$ cat config.mk
export PLATFORM = asap7
export DESIGN_NAME = twos_comp_sequencer
export DESIGN_NICKNAME = d
export VERILOG_FILES = /design/src/rtl/twos_comp_sequencer.sv
export SDC_FILE = /design/constraint.sdc
export NUM_CORES = 1
export LEC_CHECK = 0
export ABC_AREA = 1
export BUFFER_PORTS_ARGS = -buffer_cell BUFx2_ASAP7_75t_R
export CAP_MARGIN = 20
export CORE_ASPECT_RATIO = 0.5
export CORE_MARGIN = 1
export CORE_UTILIZATION = 57
export CORNER = BC
export CTS_BUF_LIST = BUFx16f_ASAP7_75t_R
export CTS_CLUSTER_SIZE = 16
export DETAILED_ROUTE_END_ITERATION = 12
export PLACE_DENSITY = 0.93
export SLEW_MARGIN = 10
export SYNTH_ARGS = -nofsm -noshare
export SYNTH_HDL_FRONTEND = slang
export SYNTH_SLANG_ARGS = --single-unit
$ cat constraint.sdc
# times in ps, capacitances in fF
create_clock -name clk -period 250 [get_ports clk]
set_input_delay 37.5 -clock clk [delete_from_list [all_inputs] [get_ports clk]]
set_output_delay 37.5 -clock clk [all_outputs]
set_load 5 [all_outputs]
$ cat src/rtl/twos_comp_sequencer.sv
// Bit-serial two's-complement negate/add/subtract/increment using one shared full adder.
// Optional abort input enabled by defining TWOS_SEQ_ABORT_EN.
//
// state | meaning
// IDLE  | waiting for an operation, start_ready=1
// RUN   | one result bit per cycle through the shared adder
// DONE  | result held until the consumer takes it
module twos_comp_sequencer #(
  parameter int WIDTH = 4
) (
  input  logic             clk,
  input  logic             rst_n,
  input  logic             start_valid,
  output logic             start_ready,
  input  logic [1:0]       op,
  input  logic [WIDTH-1:0] a,
  input  logic [WIDTH-1:0] b,
`ifdef TWOS_SEQ_ABORT_EN
  input  logic             abort,
`endif
  output logic             done_valid,
  input  logic             done_ready,
  output logic [WIDTH-1:0] result,
  output logic             carry_out,
  output logic             overflow
);

  localparam int IW = (WIDTH > 1) ? $clog2(WIDTH) : 1;

  typedef enum logic [1:0] {IDLE, RUN, DONE} state_t;

  state_t           state_q, state_d;
  logic [IW-1:0]    idx_q, idx_d;
  logic [WIDTH-1:0] eff_a_q, eff_a_d;
  logic [WIDTH-1:0] eff_b_q, eff_b_d;
  logic             carry_q, carry_d;
  logic [WIDTH-1:0] result_q, result_d;
  logic             carry_out_q, carry_out_d;
  logic             overflow_q, overflow_d;
  logic             done_valid_q, done_valid_d;
  logic             sum_bit, carry_new, abort_hit;

`ifdef TWOS_SEQ_ABORT_EN
  assign abort_hit = abort;
`else
  assign abort_hit = 1'b0;
`endif

  always_comb begin
    state_d      = state_q;
    idx_d        = idx_q;
    eff_a_d      = eff_a_q;
    eff_b_d      = eff_b_q;
    carry_d      = carry_q;
    result_d     = result_q;
    carry_out_d  = carry_out_q;
    overflow_d   = overflow_q;
    done_valid_d = done_valid_q;
    sum_bit      = eff_a_q[idx_q] ^ eff_b_q[idx_q] ^ carry_q;
    carry_new    = (eff_a_q[idx_q] & eff_b_q[idx_q]) |
                   (carry_q & (eff_a_q[idx_q] ^ eff_b_q[idx_q]));
    case (state_q)
      IDLE: begin
        if (start_valid) begin
          eff_a_d = (op == 2'b00) ? ~a : a;
          case (op)
            2'b01:   eff_b_d = b;
            2'b10:   eff_b_d = ~b;
            default: eff_b_d = '0;
          endcase
          carry_d = (op != 2'b01);
          idx_d   = '0;
          state_d = RUN;
        end
      end
      RUN: begin
        result_d[idx_q] = sum_bit;
        carry_d         = carry_new;
        if (idx_q == IW'(WIDTH - 1)) begin
          // carry_q here is the carry into the MSB
          carry_out_d  = carry_new;
          overflow_d   = carry_q ^ carry_new;
          done_valid_d = 1'b1;
          state_d      = DONE;
        end else begin
          idx_d = idx_q + 1'b1;
        end
      end
      DONE: begin
        if (done_ready) begin
          done_valid_d = 1'b0;
          state_d      = IDLE;
        end
      end
      default: state_d = IDLE;
    endcase
    if (abort_hit && (state_q != IDLE)) begin
      state_d      = IDLE;
      done_valid_d = 1'b0;
      result_d     = '0;
      carry_out_d  = 1'b0;
      overflow_d   = 1'b0;
    end
  end

  always_ff @(posedge clk or negedge rst_n) begin
    if (!rst_n) begin
      state_q      <= IDLE;
      idx_q        <= '0;
      eff_a_q      <= '0;
      eff_b_q      <= '0;
      carry_q      <= 1'b0;
      result_q     <= '0;
      carry_out_q  <= 1'b0;
      overflow_q   <= 1'b0;
      done_valid_q <= 1'b0;
    end else begin
      state_q      <= state_d;
      idx_q        <= idx_d;
      eff_a_q      <= eff_a_d;
      eff_b_q      <= eff_b_d;
      carry_q      <= carry_d;
      result_q     <= result_d;
      carry_out_q  <= carry_out_d;
      overflow_q   <= overflow_d;
      done_valid_q <= done_valid_d;
    end
  end

  assign start_ready = (state_q == IDLE);
  assign done_valid  = done_valid_q;
  assign result      = result_q;
  assign carry_out   = carry_out_q;
  assign overflow    = overflow_q;

endmodule

==> run metrics, run 1 <==
status=finished clean; GP Congestion=approximately 0.53; Core Box Area=30.4 um^2; register area share after synthesis=between 40% and 50%; Synth Area per Inst=between 0.1 and 0.15 um^2; Cell Pwr Density=about 42,000 mW/mm^2; utilization after layout=between 70% and 80%; CTS clk-pin slew, worst paths=slightly above 8 ps; Post-CTS Setup Inserts=0; post-route antenna net violation count=0; DIE AREA=about 61 um^2; M2 Wirelength=117 um; WP data arrival=roughly 250 ps; highest routed metal layer=M5; period utilization=93.2%; Initial Util=about three fifths; Worst-Margin Slew=just under 80 ps; library cells used by synthesis=22; gr ovfl total=0; hold_ws=16.2 ps; total power=roughly 0.00095 W; NumNets Final=192; I/O Buffers=21; Yosys top cell area share=approximately 40%; DR vias=between 1k and 1.5k; dominant synthesized flop cell=DFFASRHQNx1; routed wl M3=around 160 um; max-cap violations=0; Place WS=approximately 21 ps; worst setup path class=flop to flop; gr usage total=7.07%; routed wl M4=around 37 um; Cells after Synth=about 140; Starting DRT DRC Count=13; Avg WL per Cell=about 1.6 um; Top-Level Pins=22; Setup-failing EPs final=0; ys async rst share=100%; synthesized cell area=between 15 and 20 um^2; crit path time final=233 ps; Hold-fix buffers, CTS=0; via-per-instance ratio=approximately 6.2; TNS Setup=0 ps; synth warn=1; Die Ht=6.06 um; CP endpoint kind=flop; Num CTS Buffers=3; synthesis-to-finish area growth=20.2%; global-route wire length before repair=between 500 and 600 um; Area contributors post-synth=DFFASRHQNx1 40%, OAI21x1 11%, NAND2x1 8.9%, NOR2x1 7.0%, AO21x1 4.7%; # diodes=0; CTS Root Buffer Type=BUFx16f; Detail Placement HPWL=roughly 250 um; area leader, netlist=DFFASRHQNx1; crit path max fanout=12; Max-Slew Margin vs Limit=75.8%; clock latency at the later pin of the worst-skew pair=~28 ps; WP data required=between 200 and 300 ps; commonest cells in the netlist=20 x DFFASRHQNx1, 19 x INVx1, 19 x NAND2x1; Static Leakage=11.0 nW; CTS HTree Levels=1; RSZ-0062 raised after global routing=no; share of layout cells above drive strength 1=22.9%; Routed WL=~320 um; cell with the most instances after synthesis=DFFASRHQNx1; worst hold path type=input port to asynchronous set/reset pin; Final WS setup=17.1 ps; drc violations=0; fin. max-slew vios=0; Max VDD drop=around 0.0086 V; Setup Skew=between 1.5 and 2 ps; 1st-pass router iterations=2; number of core rows=14; TritonCTS clock tree=built; flops & latches, synth=20; largest net degree at the start of global routing=21; final hold vios=0; Max Fclk=roughly 4300 MHz; PostCTS Resize Cnt=0; Die W=between 10 and 15 um; Sink Count=20; CTS max path bufs=2; Worst Setup Start Kind=flop; vias in the first global route=between 1k and 1.5k
## power breakdown
| group | internal (W) | total [W] | switching (W) | leakage, nW |
|---|---|---|---|---|
| clock network | 0.000110 | 0.000153 | 0.0000436 | 0.978 |
| registers | 0.000207 | 0.000256 | 0.0000496 | 2.30 |
| logic | 0.000197 | 0.000544 | 0.000347 | 7.69 |
| total | 0.000513 | 0.000953 | 0.000440 | 11.0 |
## worst max-delay path: stages, from the launching register on
cell	delay, ps
DFFASRHQNx1	43
BUFx3	27
AND2x2	19
OAI22x1	11
FAx1	57
INVx1	29
NOR3x1	20
NOR2x1	9
## placed cells by master (no fill, tap or decap)
cell / n
AND2x2: 2
AND2x4: 1
AND3x1: 2
AO21x1: 10
AOI21x1: 2
BUFx16f: 3
BUFx2: 21
BUFx3: 2
DFFASRHQNx1: 20
FAx1: 1
INVx1: 19
INVx2: 2
NAND2x1: 19
NAND2x2: 3
NAND3x1: 3
NOR2x1: 15
NOR2x2: 1
NOR3x1: 3
OAI21x1: 18
OAI22x1: 3
TIEHIx1: 20
XNOR2x2: 5
## stage by stage
step | std cells | cell area [um^2]
floorplan | 154 | 19.6
global placement | 200 | 21.6
detailed placement | 200 | 21.6
CTS | 203 | 22.6
global route | 203 | 22.6
finish | 203 | 22.6
## state kept, by name, indices dropped and copies added (netlist names)
register    flops
idx_q           2
eff_b_q         4
carry_q         1
result          4
overflow        1
state_q         2
carry_out       1
eff_a_q         4
done_valid      1
## final timing paths
path | from | endpoint | slack (ps) | cells after the start
min in group clk | done_ready | state_q[1] | 18 | 2
hold / removal | rst_n | eff_a_q[1] | 16 | 1
hold reg to reg | done_valid | done_valid | 39 | 1
max in group asynchronous | rst_n | overflow | 218 | 1
setup / recovery | idx_q[0] | result[0] | 17 | 7
setup reg to reg | idx_q[0] | result[0] | 17 | 7
## layout make-up
class,instances,area [um^2]
Tap cell,28,0.816
Inverter,21,0.948
Clock buffer,3,0.962
Timing Repair Buffer,23,1.71
Tie cell,20,0.875
Sequential cell,20,7.58
Multi-Input combinational cell,88,9.67
Fill cell,148,7.86
## kinds of logic after synthesis
group	count (synthesis)	synth area share, %
AO/OA/AOI/OAI	33	19.4
XOR/XNOR	5	4.27
adder cells (fa/ha/maj)	1	1.09
buffers and inverters	26	7.85
flip-flops	20	40.4
other	1	0.233
AND/OR/NAND/NOR	49	26.7
## layer usage
layer	vias to the layer above	GRT usage [%]
M7	-	0
M6	0	0
M5	0	2.02
M4	9	2.70
M3	69	14.2
M2	705	15.5
M1	480	-
(Power assumes the default switching activity.)
==> run 2, diff against run 1 <==
REMOVE_ABC_BUFFERS = 1   (was not set)
==> run metrics, run 2 (synthesized netlist as in run 1, its figures left out) <==
clock latency at the later pin of the worst-skew pair=approximately 28 ps; leading cell types in the layout, fill and taps excluded=21 x BUFx2, 20 x DFFASRHQNx1, 20 x TIEHIx1; largest net degree at the start of global routing=21; GP Congestion=approximately 0.53; Final WS setup=24.2 ps; Final Non-Filler Cells=between 200 and 250; gr usage total=6.79%; Detail Placement HPWL=between 200 and 250 um; routed wl M3=approximately 140 um; PostCTS Resize Cnt=0; Placed Cells incl. Taps=200; Static Leakage=about 11 nW; Core Box Area=about 30 um^2; DR vias=roughly 1.2k; Max VDD drop=between 0.008 and 0.009 V; # diodes=0; Place WS=roughly 25 ps; Top-Level Pins=22; number of core rows=14; worst setup path class=flop to flop; Routed WL=301 um; Worst-Margin Slew=76.9 ps; Sink Count=20; final hold vios=0; Hold-fix buffers, CTS=0; commonest non-fill, non-tap cell in the layout=BUFx2; M2 Wirelength=about 110 um; worst hold path type=input port to asynchronous set/reset pin; Setup Skew=between 1 and 1.5 ps; fin. max-slew vios=0; status=finished clean; gr ovfl total=0; highest routed metal layer=M5; hold_ws=between 15 and 20 ps; share of layout cells above drive strength 1=23.3%; CTS HTree Levels=1; 1st-pass router iterations=2; TritonCTS clock tree=built; Max-Slew Margin vs Limit=between 70 and 80%; WP data arrival=roughly 240 ps; crit path max fanout=12; via-per-instance ratio=roughly 6.1; Post-CTS Setup Inserts=0; CP endpoint kind=flop; I/O Buffers=21; Worst Setup Start Kind=flop; vias in the first global route=~1.2k; NumNets Final=between 150 and 200; CTS max path bufs=2; WP data required=about 260 ps; period utilization=roughly nine tenths; Cell Pwr Density=42,100 mW/mm^2; post-route antenna net violation count=0; routed wl M4=roughly 40 um; Setup-failing EPs final=0; max-cap violations=0; DIE AREA=~60 um^2; CTS Root Buffer Type=BUFx16f; CTS clk-pin slew, worst paths=8 ps; Starting DRT DRC Count=18; drc violations=0; Num CTS Buffers=3; Die Ht=approximately 6.1 um; synthesis-to-finish area growth=20.5%; Die W=10.1 um; crit path time final=226 ps; Avg WL per Cell=1.48 um; total power=0.000952 W; global-route wire length before repair=508 um; Initial Util=~62%; Max Fclk=4430 MHz; RSZ-0062 raised after global routing=no
## run 2: cell types whose count changed in the layout (fill, tap and decap cells not counted)
| cell | before | now |
|---|---|---|
| INVx2 | 2 | 3 |
## run 2: stage by stage
step	setup TNS, ps	cell area, um^2	utilization [%]
3_5_place_dp	0	21.6	71.0
5_1_grt	0	22.6	74.4
2_1_floorplan	-15.8	19.1	-
4_1_cts	0	22.6	74.4
6_report	0	22.6	74.4
3_3_place_gp	0	21.6	71.0
## run 2: area by class of cell
type / instances / area [um^2]
multi-input cells: 88 / 9.67
fillers: 144 / 7.80
flip-flops and latches: 20 / 7.58
repair buffers: 23 / 1.71
clock buffers: 3 / 0.962
inverters: 21 / 0.948
tie cells: 20 / 0.875
well taps: 28 / 0.816
clock inverters: 1 / 0.0583
## run 2: final timing paths
| path | startpoint | to | slack [ps] | cells after the start |
|---|---|---|---|---|
| worst max-delay path | idx_q[0] | result[2] | 24 | 7 |
| worst min-delay path | rst_n | eff_a_q[1] | 15 | 1 |
| worst max register to register | idx_q[0] | result[2] | 24 | 7 |
| worst min register to register | done_valid | done_valid | 39 | 1 |
| max in group asynchronous | rst_n | state_q[0] | 218 | 1 |
| min in group clk | done_ready | state_q[1] | 16 | 2 |
## run 2: critical path, cell delays in order, from the launching register on
cell and delay [ps]:
DFFASRHQNx1 42, BUFx3 27, AND2x2 19, OAI22x1 11
FAx1 57, INVx1 27, NOR3x1 19, NOR2x1 9
## run 2: report_power, final
part | switching, W | internal, W
logic | 0.000345 | 0.000196
clock network | 0.0000475 | 0.000111
registers | 0.0000466 | 0.000207
total | 0.000439 | 0.000514
## run 2: metal layers
metal	vias up	GRT usage [%]
M5	0	2.54
M3	80	13.0
M7	-	0
M4	9	2.90
M2	668	14.9
M6	0	0
M1	481	-
